$ cat config.mk
export PLATFORM = ihp-sg13g2
export DESIGN_NAME = ddr_lattice_unpacker
export DESIGN_NICKNAME = d
export VERILOG_FILES = /design/src/rtl/ddr_lattice_unpacker.sv
export SDC_FILE = /design/constraint.sdc
export NUM_CORES = 1
export LEC_CHECK = 0
export BUFFER_PORTS_ARGS = -buffer_cell sg13g2_buf_4
export CORE_UTILIZATION = 40
export CTS_CLUSTER_SIZE = 8
export DETAILED_ROUTE_END_ITERATION = 12
export GPL_TIMING_DRIVEN = 0
export PLACE_DENSITY = 0.68
export RECOVER_POWER = 50
export SKIP_LAST_GASP = 1
export SLEW_MARGIN = 0
export SYNTH_ARGS = -nofsm -noshare
export SYNTH_HDL_FRONTEND = slang
export SYNTH_SLANG_ARGS = --single-unit
$ cat constraint.sdc
create_clock -name m00_axis_aclk -period 3.9 [get_ports m00_axis_aclk]
set_clock_uncertainty 0.2 [all_clocks]
set_input_delay 0 -clock m00_axis_aclk [delete_from_list [all_inputs] [get_ports m00_axis_aclk]]
set_output_delay 0 -clock m00_axis_aclk [all_outputs]
set_load 0.005 [all_outputs]
$ cat src/rtl/ddr_lattice_unpacker.sv
// ddr_lattice_unpacker
//   AXI-Stream sink that takes one lattice node per beat (Q directions of DATA_WIDTH bits) from the
//   DMA MM2S stream and writes it to Q parallel BRAM lanes. Outputs are registered one cycle behind
//   the accepting beat. Writes are gated by a consumer credit (rd_limit). The block counts complete
//   frames, flags malformed frames, and resynchronises to the next TLAST after a missing TLAST.
//
// Ports
//   m00_axis_aclk     in   clock
//   m00_axis_areset   in   asynchronous reset, active high
//   enable            in   start/continue accepting frames
//   clear_err         in   clear sticky error flags
//   rd_limit          in   nodes released by the consumer; write allowed while ptr < rd_limit
//   m00_axis_tvalid   in   stream valid
//   m00_axis_tdata    in   lane k = tdata[k*DATA_WIDTH +: DATA_WIDTH], lane 0 is N
//   m00_axis_tlast    in   last node of frame
//   m00_axis_tready   out  stream ready (never depends on tvalid)
//   dir_data          out  registered lane data, same lane order as tdata
//   wen               out  BRAM write enable, all lanes
//   write_addr        out  BRAM address for dir_data
//   frame_done        out  1-cycle pulse after a well-formed frame was written
//   frame_count       out  completed well-formed frames, wraps
//   err_early_tlast   out  sticky: TLAST before the last node
//   err_missing_tlast out  sticky: last node without TLAST
module ddr_lattice_unpacker #(
  parameter int unsigned DATA_WIDTH    = 16,
  parameter int unsigned Q             = 9,
  parameter int unsigned DEPTH         = 2500,
  parameter int unsigned ADDRESS_WIDTH = 12,
  parameter int unsigned FCNT_WIDTH    = 16
) (
  input  logic                         m00_axis_aclk,
  input  logic                         m00_axis_areset,
  input  logic                         enable,
  input  logic                         clear_err,
  input  logic [ADDRESS_WIDTH-1:0]     rd_limit,
  input  logic                         m00_axis_tvalid,
  input  logic [Q*DATA_WIDTH-1:0]      m00_axis_tdata,
  input  logic                         m00_axis_tlast,
  output logic                         m00_axis_tready,
  output logic [Q*DATA_WIDTH-1:0]      dir_data,
  output logic                         wen,
  output logic [ADDRESS_WIDTH-1:0]     write_addr,
  output logic                         frame_done,
  output logic [FCNT_WIDTH-1:0]        frame_count,
  output logic                         err_early_tlast,
  output logic                         err_missing_tlast
);

  localparam logic [ADDRESS_WIDTH-1:0] LpDepth = ADDRESS_WIDTH'(DEPTH);
  localparam logic [ADDRESS_WIDTH-1:0] LpLast  = ADDRESS_WIDTH'(DEPTH - 1);

  typedef enum logic [1:0] {StIdle, StRun, StFlush} state_e;

  state_e                       r_state, w_state_next;
  logic [ADDRESS_WIDTH-1:0]     r_ptr, w_ptr_next;
  logic [ADDRESS_WIDTH-1:0]     w_limit;
  logic                         w_ready;
  logic                         w_accept;
  logic                         w_wen_next;
  logic                         w_done_next;
  logic                         w_set_early;
  logic                         w_set_missing;

  logic [Q*DATA_WIDTH-1:0]      r_dir_data;
  logic                         r_wen;
  logic [ADDRESS_WIDTH-1:0]     r_write_addr;
  logic                         r_frame_done;
  logic [FCNT_WIDTH-1:0]        r_frame_count;
  logic                         r_err_early;
  logic                         r_err_missing;

  // Credit clamp: a consumer reporting more than a frame's worth is treated as a full frame.
  always_comb begin
    w_limit = (rd_limit > LpDepth) ? LpDepth : rd_limit;
  end

  // Ready depends only on state, ptr and the credit, so the upstream may wait on it safely.
  always_comb begin
    w_ready = 1'b0;
    unique case (r_state)
      StIdle:  w_ready = 1'b0;
      StRun:   w_ready = enable & (r_ptr < w_limit);
      StFlush: w_ready = 1'b1;
      default: w_ready = 1'b0;
    endcase
  end

  assign w_accept        = m00_axis_tvalid & w_ready;
  assign m00_axis_tready = w_ready;

  always_comb begin
    w_state_next  = r_state;
    w_ptr_next    = r_ptr;
    w_wen_next    = 1'b0;
    w_done_next   = 1'b0;
    w_set_early   = 1'b0;
    w_set_missing = 1'b0;
    unique case (r_state)
      StIdle: begin
        if (enable) begin
          w_state_next = StRun;
          w_ptr_next   = '0;
        end
      end
      StRun: begin
        if (w_accept) begin
          w_wen_next = 1'b1;
          if (r_ptr == LpLast) begin
            w_ptr_next = '0;
            if (m00_axis_tlast) begin
              w_done_next = 1'b1;
            end else begin
              // Lost frame alignment: discard until the upstream's own TLAST.
              w_set_missing = 1'b1;
              w_state_next  = StFlush;
            end
          end else if (m00_axis_tlast) begin
            w_ptr_next  = '0;
            w_set_early = 1'b1;
          end else begin
            w_ptr_next = r_ptr + ADDRESS_WIDTH'(1);
          end
        end
      end
      StFlush: begin
        if (w_accept && m00_axis_tlast) begin
          w_state_next = StRun;
          w_ptr_next   = '0;
        end
      end
      default: begin
        w_state_next = StIdle;
        w_ptr_next   = '0;
      end
    endcase
  end

  always_ff @(posedge m00_axis_aclk or posedge m00_axis_areset) begin
    if (m00_axis_areset) begin
      r_state <= StIdle;
      r_ptr   <= '0;
    end else begin
      r_state <= w_state_next;
      r_ptr   <= w_ptr_next;
    end
  end

  always_ff @(posedge m00_axis_aclk or posedge m00_axis_areset) begin
    if (m00_axis_areset) begin
      r_dir_data    <= '0;
      r_wen         <= 1'b0;
      r_write_addr  <= '0;
      r_frame_done  <= 1'b0;
      r_frame_count <= '0;
      r_err_early   <= 1'b0;
      r_err_missing <= 1'b0;
    end else begin
      r_wen        <= w_wen_next;
      r_frame_done <= w_done_next;
      if (w_wen_next) begin
        r_dir_data   <= m00_axis_tdata;
        r_write_addr <= r_ptr;
      end
      if (w_done_next) begin
        r_frame_count <= r_frame_count + FCNT_WIDTH'(1);
      end
      // A new error in the same cycle as clear_err must stay visible.
      if (w_set_early) begin
        r_err_early <= 1'b1;
      end else if (clear_err) begin
        r_err_early <= 1'b0;
      end
      if (w_set_missing) begin
        r_err_missing <= 1'b1;
      end else if (clear_err) begin
        r_err_missing <= 1'b0;
      end
    end
  end

  assign dir_data          = r_dir_data;
  assign wen               = r_wen;
  assign write_addr        = r_write_addr;
  assign frame_done        = r_frame_done;
  assign frame_count       = r_frame_count;
  assign err_early_tlast   = r_err_early;
  assign err_missing_tlast = r_err_missing;

endmodule

==> results of run 1 <==
-- placed cells by master, fill, tap and decap left out, types with 14 or more instances in the layout --
cell,n
sg13g2_dlygate4sd2_1,84
sg13g2_dlygate4sd3_1,214
sg13g2_dfrbpq_1,190
sg13g2_buf_2,26
sg13g2_nand2_1,28
sg13g2_mux2_1,151
sg13g2_nand3_1,14
sg13g2_buf_8,34
sg13g2_buf_1,94
sg13g2_inv_1,16
sg13g2_nor2_1,15
sg13g2_buf_4,230
sg13g2_nand2b_1,15
sg13g2_o21ai_1,18
sg13g2_buf_16,16
-- state kept, by name (all words and copies together) (netlist names) --
| name | count |
|---|---|
| dir_data | 144 |
| err_missing_tlast | 1 |
| frame_count | 16 |
| r_state | 2 |
| wen | 1 |
| err_early_tlast | 1 |
| frame_done | 1 |
| r_ptr | 12 |
| write_addr | 12 |
-- routing by layer --
metal   global-route usage  vias to the layer above
Metal5                   0                        -
Metal4             0.00207                        0
Metal3               0.185                       66
Metal2               0.272                     3507
Metal1                   -                     3556
-- cell families (layout without fill, tap and decap cells) --
family / count (synthesis) / in the layout / synth area share
xor gates and xnor gates: 18 / 18 / 0.0180
and+or+nand+nor: 131 / 131 / 0.0853
AOI/OAI and AO/OA: 49 / 49 / 0.0359
buffers and inverters: 51 / 714 / 0.0306
muxes: 151 / 151 / 0.189
DFF: 190 / 190 / 0.641
-- report_power, final --
part / total, mW / switching, mW / internal, mW
registers: 2.98 / 0.0848 / 2.90
clock network: 1.84 / 0.620 / 1.22
logic: 0.848 / 0.305 / 0.543
-- path summary, 6_finish.rpt --
check	cells after the start	to	start	slack, ns
setup / recovery	15	dir_data[72]$_DFFE_PP0P_	r_ptr[10]$_DFFE_PP0P_	1.35
hold / removal	3	dir_data[137]$_DFFE_PP0P_	m00_axis_tdata[137]	0.01
setup reg to reg	15	dir_data[72]$_DFFE_PP0P_	r_ptr[10]$_DFFE_PP0P_	1.35
hold reg to reg	1	frame_count[15]$_DFFE_PP0P_	frame_count[15]$_DFFE_PP0P_	0.07
max in group asynchronous	6	dir_data[20]$_DFFE_PP0P_	m00_axis_areset	2.67
min in group asynchronous	4	write_addr[8]$_DFFE_PP0P_	m00_axis_areset	0.18
-- layout make-up --
class,count,area (um2),share of cell area
clock buffer,49,1500,0.0610
inverter,14,76.2,0.00309
sequential,190,9310,0.378
timing repair buffer,612,8630,0.350
buffer,37,368,0.0149
multi-input combinational,349,4760,0.193
clock inverter,2,10.9,0.000442
-- repair_timing --
item / in CTS / in global routing
hold buffers: 204 / 10
endpoints found under the setup margin: 0 / 0
setup buffers: 0 / 0
hold endpoints to repair: 177 / 10
-- critical path: cells and delay by family, from the launching register on --
kind                      cells  cell delay (ns)
AOI/OAI and AO/OA             3             0.31
xor gates and xnor gates      1             0.15
buffers and inverters         8             1.16
DFF                           1             0.17
muxes                         1             0.23
and+or+nand+nor               2             0.20
-- stage by stage --
stage	total power, mW	setup TNS, ns	utilization
after global routing	5.83	0	0.686
after global placement	3.74	-199.84	0.541
final	5.67	0	0.686
after floorplan	3.26	0	-
after CTS	5.70	0	0.688
after detailed placement	3.73	0	0.553
==> tab_implementation.tex, run 1 <==
\begin{tabular}{lr}
\hline
Metric & Value \\
\hline
\multicolumn{2}{l}{\textbf{Global route}} \\
Global-route wire length before repair & 63900 um \\
GRT Util Overall & 0.113 \\
Largest net degree at the start of global routing & 17 \\
Final global-route overflow total & 0 \\
Antenna violations before repair & 0 \\
Vias in the first global route & 7721 \\
\multicolumn{2}{l}{\textbf{STA}} \\
Number of hold violations in the final report & 0 \\
Slack of the critical path & 1.35 ns \\
Worst slew margin relative to its limit & 0.890 \\
Max-fanout violation count & 1 \\
Peak Freq & 0.392 GHz \\
Tcrit/Tclk final & 0.654 \\
Slew at the pin with the worst max-slew slack & 0.275 ns \\
Setup violators final & 0 \\
Setup repair after global routing missed its margin & no \\
Final-layout worst hold slack & 0.0106 ns \\
Minimum period implied by the final worst setup slack & 2.55 ns \\
Final Max Slew Viols & 0 \\
\multicolumn{2}{l}{\textbf{Floorplan}} \\
Top-level port count & 339 \\
Area enclosed by the die boundary & 50800 um2 \\
Initial Util & 0.404 \\
Chip width & 225 um \\
Standard-cell rows & 50 \\
Die span in y & 225 um \\
Tap cells & 0 \\
Placeable Area & 35900 um2 \\
\multicolumn{2}{l}{\textbf{Drt}} \\
Wire per inst & 35.4 um \\
First-iteration detailed-routing DRC count & 388 \\
Aggregate routed wire length & 44400 um \\
Antenna viol nets, final & 0 \\
DRC & 0 \\
Sum of Metal3 wire segment lengths after detailed routing & 20400 um \\
Via-per-instance ratio & 5.69 \\
Highest routed layer & Metal4 \\
Via count of the routed design & 7129 \\
Length of the first detailed-routing pass in iterations & 4 \\
Metal4 wire length & 547 um \\
Wire length the detailed router placed on Metal2 & 23500 um \\
\multicolumn{2}{l}{\textbf{Flow run}} \\
Max-cap viol count & 0 \\
\multicolumn{2}{l}{\textbf{Place}} \\
Post-Place Worst Slack & 1.35 ns \\
Weighted congestion reported at the end of routability-driven placement & 0.570 \\
Input/output buffers & 338 \\
Number of placed cells counting well taps & 988 \\
Placement-stage cell area & 19900 um2 \\
Detailed Place HPWL & 30000 um \\
\multicolumn{2}{l}{\textbf{Critical path}} \\
Crit path launch type & flip-flop \\
Maximum fanout count along the critical path & 8 \\
Critical setup path kind & reg2reg \\
List of cells traversed by the critical path & buf\_2 -> buf\_1 -> xor2\_1 -> or4\_1 -> a21oi\_1 -> a221oi\_1 -> a221oi\_1 -> buf\_4 -> nand2b\_1 -> inv\_1 -> buf\_2 -> buf\_1 -> buf\_2 -> buf\_1 -> mux2\_1 \\
Data required time of the critical path & 3.95 ns \\
Library cell contributing the largest single delay on the critical path & sg13g2\_buf\_1 \\
Maximum cell stage delay along the critical path & 0.26 ns \\
CP arrival & 2.60 ns \\
Critical path capture point type & flip-flop \\
\multicolumn{2}{l}{\textbf{Finish}} \\
Fraction of layout cells with a size suffix above 1 & 0.246 \\
Antenna diode count & 0 \\
\# nets final & 1415 \\
Final Instance Count excl. Fillers & 1253 \\
Final instance area & 24700 um2 \\
Post-synthesis to final-layout area growth & 69.9\% \\
Filler cell count in the final layout & 1426 \\
\multicolumn{2}{l}{\textbf{Pwr}} \\
Peak supply drop & 0.00337 V \\
Reported leakage power & 996 nW \\
Total power divided by cell area & 230 nW/um2 \\
\multicolumn{2}{l}{\textbf{Run status}} \\
Violated checks & fanout limit \\
Status & finished with violations \\
\multicolumn{2}{l}{\textbf{CTS}} \\
TritonCTS clock tree & done \\
Sink Count & 190 \\
CTS root buffer & sg13g2\_buf\_8 \\
Register clock-pin slew on the reported worst setup and hold paths & 0.03 ns \\
Max Buffers Root-to-Sink & 3 \\
Htree depth & 5 \\
Number of cells upsized or downsized after cts & 0 \\
Number of buffers created by CTS & 49 \\
Later-pin clock latency in the skew report & 0.36 ns \\
\multicolumn{2}{l}{\textbf{Logic synthesis}} \\
Post-synthesis sequential element count & 190 \\
Number of warnings printed during yosys synthesis & 1 \\
Most common cell in the netlist & sg13g2\_dfrbpq\_1 \\
Count of different cell masters after synthesis & 31 \\
Most common flop cell mapped by yosys & sg13g2\_dfrbpq\_1 \\
Largest cells by area after synthesis & sg13g2\_dfrbpq\_1 64\%, sg13g2\_mux2\_1 19\%, sg13g2\_buf\_2 1.6\%, sg13g2\_nand2\_1 1.4\%, sg13g2\_xnor2\_1 1.2\% \\
Most frequent cells after synthesis & 190 x sg13g2\_dfrbpq\_1, 151 x sg13g2\_mux2\_1, 28 x sg13g2\_nand2\_1 \\
Cell area after synthesis & 14500 um2 \\
Share of Yosys cell area claimed by the top area cell type & 0.641 \\
Mean instance size in the synthesized netlist & 24.6 um2 \\
Area leader, netlist & sg13g2\_dfrbpq\_1 \\
Sequential cell area fraction in the yosys report & 0.641 \\
Net Count, Synth & 752 \\
Gate count after technology mapping & 590 \\
\multicolumn{2}{l}{\textbf{Min path}} \\
Worst hold path class & in2reg \\
\hline
\end{tabular}
No activity file was read; power rests on OpenSTA's default activity.
==> run 2, diff against run 1 <==
==> constraint.sdc (replaced) <==
create_clock -name m00_axis_aclk -period 2.56 [get_ports m00_axis_aclk]
set_clock_uncertainty 0.2 [all_clocks]
set_input_delay 0 -clock m00_axis_aclk [delete_from_list [all_inputs] [get_ports m00_axis_aclk]]
set_output_delay 0 -clock m00_axis_aclk [all_outputs]
set_load 0.005 [all_outputs]
==> tab_implementation.tex, run 2 (same netlist as run 1, synthesis figures left out) <==
\begin{tabular}{lr}
\hline
Metric & Value \\
\hline
\multicolumn{2}{l}{\textbf{Finish}} \\
Util after Layout & 0.703 \\
Total area of sequential cells & 9310 um2 \\
Most frequent standard cell in the layout excluding fill and tap cells & sg13g2\_dlygate4sd3\_1 \\
Fraction of layout cells with a size suffix above 1 & 0.201 \\
Max FFs per register & 144 \\
Final instance area & 25300 um2 \\
Area taken by multi-input logic gates & 4760 um2 \\
Post-synthesis to final-layout area growth & 74.2\% \\
Leading cell types in the layout, fill and taps excluded & 256 x sg13g2\_dlygate4sd3\_1, 190 x sg13g2\_dfrbpq\_1, 166 x sg13g2\_buf\_4 \\
Filler cell count in the final layout & 1356 \\
\# nets final & 1454 \\
Antenna diode count & 0 \\
\multicolumn{2}{l}{\textbf{Pwr}} \\
Peak supply drop & 0.00474 V \\
Total chip power & 8.71 mW \\
Reported leakage power & 969 nW \\
Switching power of the nets & 1.60 mW \\
Portion of total power attributed to combinational logic & 0.153 \\
Internal power & 7.11 mW \\
Sequential cell fraction of total power & 0.522 \\
Sw Share & 0.184 \\
Total power divided by cell area & 345 nW/um2 \\
Fraction of power consumed by the clock network & 0.325 \\
\multicolumn{2}{l}{\textbf{STA}} \\
Peak Freq & 0.421 GHz \\
Minimum period implied by the final worst setup slack & 2.38 ns \\
Setup TNS Final & 0 ns \\
Final-layout worst hold slack & -0.00304 ns \\
Number of hold violations in the final report & 1 \\
Max-fanout violation count & 1 \\
Setup violators final & 0 \\
Slew at the pin with the worst max-slew slack & 0.276 ns \\
Setup repair after global routing missed its margin & no \\
Worst slew margin relative to its limit & 0.890 \\
Tcrit/Tclk final & 0.928 \\
Final Max Slew Viols & 0 \\
\multicolumn{2}{l}{\textbf{Critical path}} \\
Crit path launch type & flip-flop \\
Crit path top cell by count & sg13g2\_buf\_2 \\
Maximum fanout count along the critical path & 8 \\
Critical setup path kind & reg2reg \\
Depth of the worst register-to-register path & 15 \\
Worst r2r dst & dir\_data[97]\$\_DFFE\_PP0P\_ \\
Library cell contributing the largest single delay on the critical path & sg13g2\_buf\_1 \\
Internal reg-to-reg setup slack & 0.18 ns \\
List of cells traversed by the critical path & buf\_4 -> buf\_1 -> nand2b\_1 -> nand2\_1 -> a221oi\_1 -> and4\_1 -> a221oi\_1 -> buf\_4 -> nand2b\_1 -> inv\_1 -> buf\_2 -> buf\_2 -> buf\_2 -> buf\_1 -> mux2\_1 \\
CP arrival & 2.44 ns \\
FF-to-FF Start & r\_ptr[5]\$\_DFFE\_PP0P\_ \\
Maximum cell stage delay along the critical path & 0.23 ns \\
Data required time of the critical path & 2.62 ns \\
Critical path capture point type & flip-flop \\
\multicolumn{2}{l}{\textbf{Place}} \\
Detailed Place HPWL & 29300 um \\
Placement-stage cell area & 19800 um2 \\
Input/output buffers & 338 \\
Weighted congestion reported at the end of routability-driven placement & 0.554 \\
\multicolumn{2}{l}{\textbf{Global route}} \\
Largest net degree at the start of global routing & 17 \\
Global-route wire length before repair & 65300 um \\
GRT Util Overall & 0.116 \\
Vias in the first global route & 7714 \\
Antenna violations before repair & 0 \\
Final global-route overflow total & 0 \\
\multicolumn{2}{l}{\textbf{Flow run}} \\
Max-cap viol count & 0 \\
\multicolumn{2}{l}{\textbf{CTS}} \\
TritonCTS clock tree & done \\
Register clock-pin slew on the reported worst setup and hold paths & 0.03 ns \\
Sink Count & 190 \\
Later-pin clock latency in the skew report & 0.38 ns \\
Number of buffers created by CTS & 49 \\
CTS root buffer & sg13g2\_buf\_8 \\
Htree depth & 5 \\
Max Buffers Root-to-Sink & 3 \\
\multicolumn{2}{l}{\textbf{Floorplan}} \\
Top-level port count & 339 \\
Area enclosed by the die boundary & 50800 um2 \\
Standard-cell rows & 50 \\
Die span in y & 225 um \\
Tap cells & 0 \\
Chip width & 225 um \\
Initial Util & 0.404 \\
Placeable Area & 35900 um2 \\
\multicolumn{2}{l}{\textbf{Drt}} \\
Via-per-instance ratio & 5.94 \\
Length of the first detailed-routing pass in iterations & 4 \\
Wire per inst & 37.9 um \\
Antenna viol nets, final & 0 \\
Via count of the routed design & 7669 \\
Aggregate routed wire length & 49000 um \\
DRC & 0 \\
First-iteration detailed-routing DRC count & 569 \\
\multicolumn{2}{l}{\textbf{Run status}} \\
Status & finished with violations \\
Violated checks & hold timing, fanout limit \\
\multicolumn{2}{l}{\textbf{Min path}} \\
Hold Crit Start & clear\_err \\
Instance count along the most critical hold path & 4 \\
Worst hold path class & in2reg \\
WHS Endpoint & err\_missing\_tlast\$\_DFFE\_PP0P\_ \\
\hline
\end{tabular}
## run 2: critical path, delay by kind of cell, from the launching register on
family                 cells  cell delay, ns
flip-flops                 1            0.17
AO/OA/AOI/OAI              2            0.17
AND/OR/NAND/NOR            4            0.47
buffers and inverters      8            1.02
multiplexers               1            0.23
## run 2: what timing repair did
action / 4_1_cts / 5_1_grt
setup endpoints to repair: 0 / 105
hold buffers: 208 / 48
endpoints found under the hold margin: 176 / 59
setup buffers: 0 / 0
gates resized for setup: 0 / 15
## run 2: stage by stage
stage / hold slack (ns) / instances / worst slack, ns
final: -0.00304 / 1292 / 0.184
after detailed placement: -0.0149 / 985 / 0.0235
after global placement: -0.0168 / 928 / -0.268
after floorplan: -0.121 / 590 / 0.514
after CTS: -0.383 / 1244 / 0.00318
after global routing: -0.00378 / 1292 / 0.0484
## run 2: worst max-delay path by stage
stage                                      from                  endpoint  slack [ns]  cells past startpoint
after floorplan                 m00_axis_areset   dir_data[0]$_DFFE_PP0P_        0.51                      1
after global placement          m00_axis_areset   dir_data[9]$_DFFE_PP0P_       -0.27                      2
after detailed placement  r_ptr[10]$_DFFE_PP0P_  dir_data[76]$_DFFE_PP0P_        0.02                     15
after CTS                 r_ptr[10]$_DFFE_PP0P_  dir_data[77]$_DFFE_PP0P_       0.003                     15
after global routing       r_ptr[5]$_DFFE_PP0P_  dir_data[96]$_DFFE_PP0P_        0.05                     15
final                      r_ptr[5]$_DFFE_PP0P_  dir_data[97]$_DFFE_PP0P_        0.18                     15
## run 2: final cells by class
| type | count | share of cell area |
|---|---|---|
| flip-flops and latches | 190 | 0.368 |
| repair buffers | 651 | 0.366 |
| multi-input cells | 349 | 0.188 |
| clock inverters | 2 | 0.000431 |
| clock buffers | 49 | 0.0595 |
| inverters | 14 | 0.00309 |
| plain buffers | 37 | 0.0146 |
## run 2: per-layer routing
metal,wire (um),vias to the layer above,track usage
Metal2,26100,3821,0.286
Metal1,-,3644,-
Metal3,21100,202,0.182
Metal5,11,-,0
Metal4,1820,2,0.00698
## run 2: power by group through the flow
| stage | Combinational, mW | Sequential, mW | Clock (mW) |
|---|---|---|---|
| 2_1_floorplan | 0.374 | 4.57 | 0 |
| 5_1_grt | 1.40 | 4.57 | 2.97 |
| 4_1_cts | 1.31 | 4.54 | 2.80 |
| 3_5_place_dp | 1.10 | 4.57 | 0 |
| 3_3_place_gp | 1.07 | 4.59 | 0 |
| 6_report | 1.33 | 4.55 | 2.83 |
==> run 3, diff against run 2 <==
--- a/config.mk
+++ b/config.mk
@@ -7,11 +7,12 @@
 export LEC_CHECK = 0
 export BUFFER_PORTS_ARGS = -buffer_cell sg13g2_buf_4
 export CORE_UTILIZATION = 40
+export CTS_BUF_LIST = sg13g2_buf_2
 export CTS_CLUSTER_SIZE = 8
 export DETAILED_ROUTE_END_ITERATION = 12
 export GPL_TIMING_DRIVEN = 0
-export PLACE_DENSITY = 0.68
-export RECOVER_POWER = 50
+export PLACE_DENSITY_LB_ADDON = 0.1
+export RECOVER_POWER = 25
 export SKIP_LAST_GASP = 1
 export SLEW_MARGIN = 0
 export SYNTH_ARGS = -nofsm -noshare
==> tab_implementation.tex, run 3 (same netlist as run 1, synthesis figures left out) <==
\begin{tabular}{lr}
\hline
Metric & Value \\
\hline
\multicolumn{2}{l}{\textbf{Drt}} \\
Via-per-instance ratio & 5.65 \\
Wire per inst & 34.3 um \\
DRC & 0 \\
First-iteration detailed-routing DRC count & 400 \\
Length of the first detailed-routing pass in iterations & 4 \\
Antenna viol nets, final & 0 \\
Aggregate routed wire length & 46000 um \\
Via count of the routed design & 7580 \\
\multicolumn{2}{l}{\textbf{Global route}} \\
Largest net degree at the start of global routing & 17 \\
Antenna violations before repair & 0 \\
GRT Util Overall & 0.107 \\
Final global-route overflow total & 0 \\
Global-route wire length before repair & 61800 um \\
Vias in the first global route & 7686 \\
\multicolumn{2}{l}{\textbf{Finish}} \\
Filler cell count in the final layout & 1424 \\
Fraction of layout cells with a size suffix above 1 & 0.280 \\
Max FFs per register & 144 \\
Antenna diode count & 0 \\
Util after Layout & 0.702 \\
Leading cell types in the layout, fill and taps excluded & 303 x sg13g2\_dlygate4sd3\_1, 284 x sg13g2\_buf\_4, 190 x sg13g2\_dfrbpq\_1 \\
Final instance area & 25200 um2 \\
Post-synthesis to final-layout area growth & 73.8\% \\
Most frequent standard cell in the layout excluding fill and tap cells & sg13g2\_dlygate4sd3\_1 \\
Total area of sequential cells & 9310 um2 \\
\# nets final & 1503 \\
Area taken by multi-input logic gates & 4760 um2 \\
\multicolumn{2}{l}{\textbf{Pwr}} \\
Reported leakage power & 960 nW \\
Peak supply drop & 0.00306 V \\
Total power divided by cell area & 279 nW/um2 \\
\multicolumn{2}{l}{\textbf{Floorplan}} \\
Initial Util & 0.404 \\
Die span in y & 225 um \\
Area enclosed by the die boundary & 50800 um2 \\
Tap cells & 0 \\
Standard-cell rows & 50 \\
Placeable Area & 35900 um2 \\
Chip width & 225 um \\
Top-level port count & 339 \\
\multicolumn{2}{l}{\textbf{STA}} \\
Worst slew margin relative to its limit & 0.892 \\
Minimum period implied by the final worst setup slack & 2.42 ns \\
Tcrit/Tclk final & 0.946 \\
Final-layout worst hold slack & 0.00684 ns \\
Setup violators final & 0 \\
Slack of the critical path & 0.140 ns \\
Peak Freq & 0.413 GHz \\
Slew at the pin with the worst max-slew slack & 0.272 ns \\
Max-fanout violation count & 1 \\
Number of hold violations in the final report & 0 \\
Final Max Slew Viols & 0 \\
\multicolumn{2}{l}{\textbf{Critical path}} \\
Maximum fanout count along the critical path & 8 \\
Crit path launch type & flip-flop \\
Critical setup path kind & reg2reg \\
Worst r2r dst & dir\_data[142]\$\_DFFE\_PP0P\_ \\
List of cells traversed by the critical path & buf\_2 -> buf\_1 -> xor2\_1 -> or4\_1 -> a21oi\_1 -> a221oi\_1 -> a221oi\_1 -> buf\_4 -> nand2b\_1 -> inv\_1 -> buf\_2 -> buf\_4 -> mux2\_1 -> dlygate4sd3\_1 \\
CP arrival & 2.54 ns \\
Maximum cell stage delay along the critical path & 0.39 ns \\
Internal reg-to-reg setup slack & 0.14 ns \\
Data required time of the critical path & 2.68 ns \\
Critical path capture point type & flip-flop \\
FF-to-FF Start & r\_ptr[10]\$\_DFFE\_PP0P\_ \\
Depth of the worst register-to-register path & 14 \\
Library cell contributing the largest single delay on the critical path & sg13g2\_dlygate4sd3\_1 \\
\multicolumn{2}{l}{\textbf{CTS}} \\
Sink Count & 190 \\
TritonCTS clock tree & done \\
CTS root buffer & sg13g2\_buf\_2 \\
Later-pin clock latency in the skew report & 0.44 ns \\
Buffers inserted during post-CTS setup optimization & 0 \\
Register clock-pin slew on the reported worst setup and hold paths & 0.08 ns \\
Max Buffers Root-to-Sink & 3 \\
Number of buffers created by CTS & 49 \\
Htree depth & 5 \\
\multicolumn{2}{l}{\textbf{Min path}} \\
Hold Crit Start & rd\_limit[6] \\
Worst hold path class & in2reg \\
Instance count along the most critical hold path & 8 \\
WHS Endpoint & r\_ptr[2]\$\_DFFE\_PP0P\_ \\
\multicolumn{2}{l}{\textbf{Place}} \\
Post-Place Worst Slack & -0.0459 ns \\
Detailed Place HPWL & 30300 um \\
Placement-stage cell area & 19800 um2 \\
Input/output buffers & 338 \\
Weighted congestion reported at the end of routability-driven placement & 0.560 \\
\multicolumn{2}{l}{\textbf{Run status}} \\
Violated checks & fanout limit \\
Status & finished with violations \\
\multicolumn{2}{l}{\textbf{Flow run}} \\
Max-cap viol count & 0 \\
\hline
\end{tabular}
-- run 3: changes by cell type in the layout (fill, tap and decap cells not counted), moves of 28 or more --
cell                  delta
sg13g2_buf_4           +118
sg13g2_dlygate4sd2_1    -87
sg13g2_buf_2            +48
sg13g2_dlygate4sd3_1    +47
sg13g2_buf_8            -33
sg13g2_buf_1            -28
-- run 3: per-stage QoR --
step	setup TNS (ns)	total power, mW	std cells
after floorplan	0	4.94	590
after global placement	-16.45	5.66	928
after detailed placement	-1.26	5.68	987
after CTS	0	6.90	1246
after global routing	-0.00850	7.24	1341
final	0	7.03	1341
-- run 3: timing repair --
item	CTS	global route
hold endpoints to repair	183	83
setup endpoints to repair	68	105
hold buffers	208	95
gates resized for setup	2	16
-- run 3: power breakdown --
group,switching [mW],total (mW),internal (mW)
registers,0.144,4.52,4.37
clock network,0.715,1.10,0.383
logic,0.469,1.42,0.947
total,1.33,7.03,5.70
-- run 3: worst max-delay path by stage --
stage | startpoint | endpoint | slack, ns | cells past startpoint
after global routing | r_state[0]$_DFFE_PP0P_ | dir_data[142]$_DFFE_PP0P_ | -0.008 | 12
after CTS | r_ptr[10]$_DFFE_PP0P_ | dir_data[76]$_DFFE_PP0P_ | 0.07 | 15
after detailed placement | r_ptr[10]$_DFFE_PP0P_ | dir_data[76]$_DFFE_PP0P_ | -0.05 | 15
after global placement | m00_axis_areset | frame_done$_DFF_PP0_ | -0.15 | 2
after floorplan | m00_axis_areset | dir_data[0]$_DFFE_PP0P_ | 0.51 | 1
final | r_ptr[10]$_DFFE_PP0P_ | dir_data[142]$_DFFE_PP0P_ | 0.14 | 14
-- run 3: layout make-up --
class | count | share of cell area
repair buffers | 700 | 0.406
flip-flops and latches | 190 | 0.369
multi-input cells | 349 | 0.189
clock buffers | 49 | 0.0176
plain buffers | 37 | 0.0146
inverters | 14 | 0.00302
clock inverters | 2 | 0.000432
-- run 3: critical path, delay by kind of cell (launching register included) --
| family | cells | cell delay (ns) |
|---|---|---|
| buffers and inverters | 7 | 1.06 |
| AO/OA/AOI/OAI | 3 | 0.32 |
| flip-flops | 1 | 0.19 |
| AND/OR/NAND/NOR | 2 | 0.21 |
| multiplexers | 1 | 0.17 |
| XOR/XNOR | 1 | 0.15 |
-- run 3: metal layers --
metal | global-route usage | vias to the layer above | routed length (um)
Metal5 | 0 | - | 0
Metal2 | 0.277 | 3708 | 26100
Metal4 | 0.00517 | 0 | 1260
Metal1 | - | 3725 | -
Metal3 | 0.160 | 147 | 18600
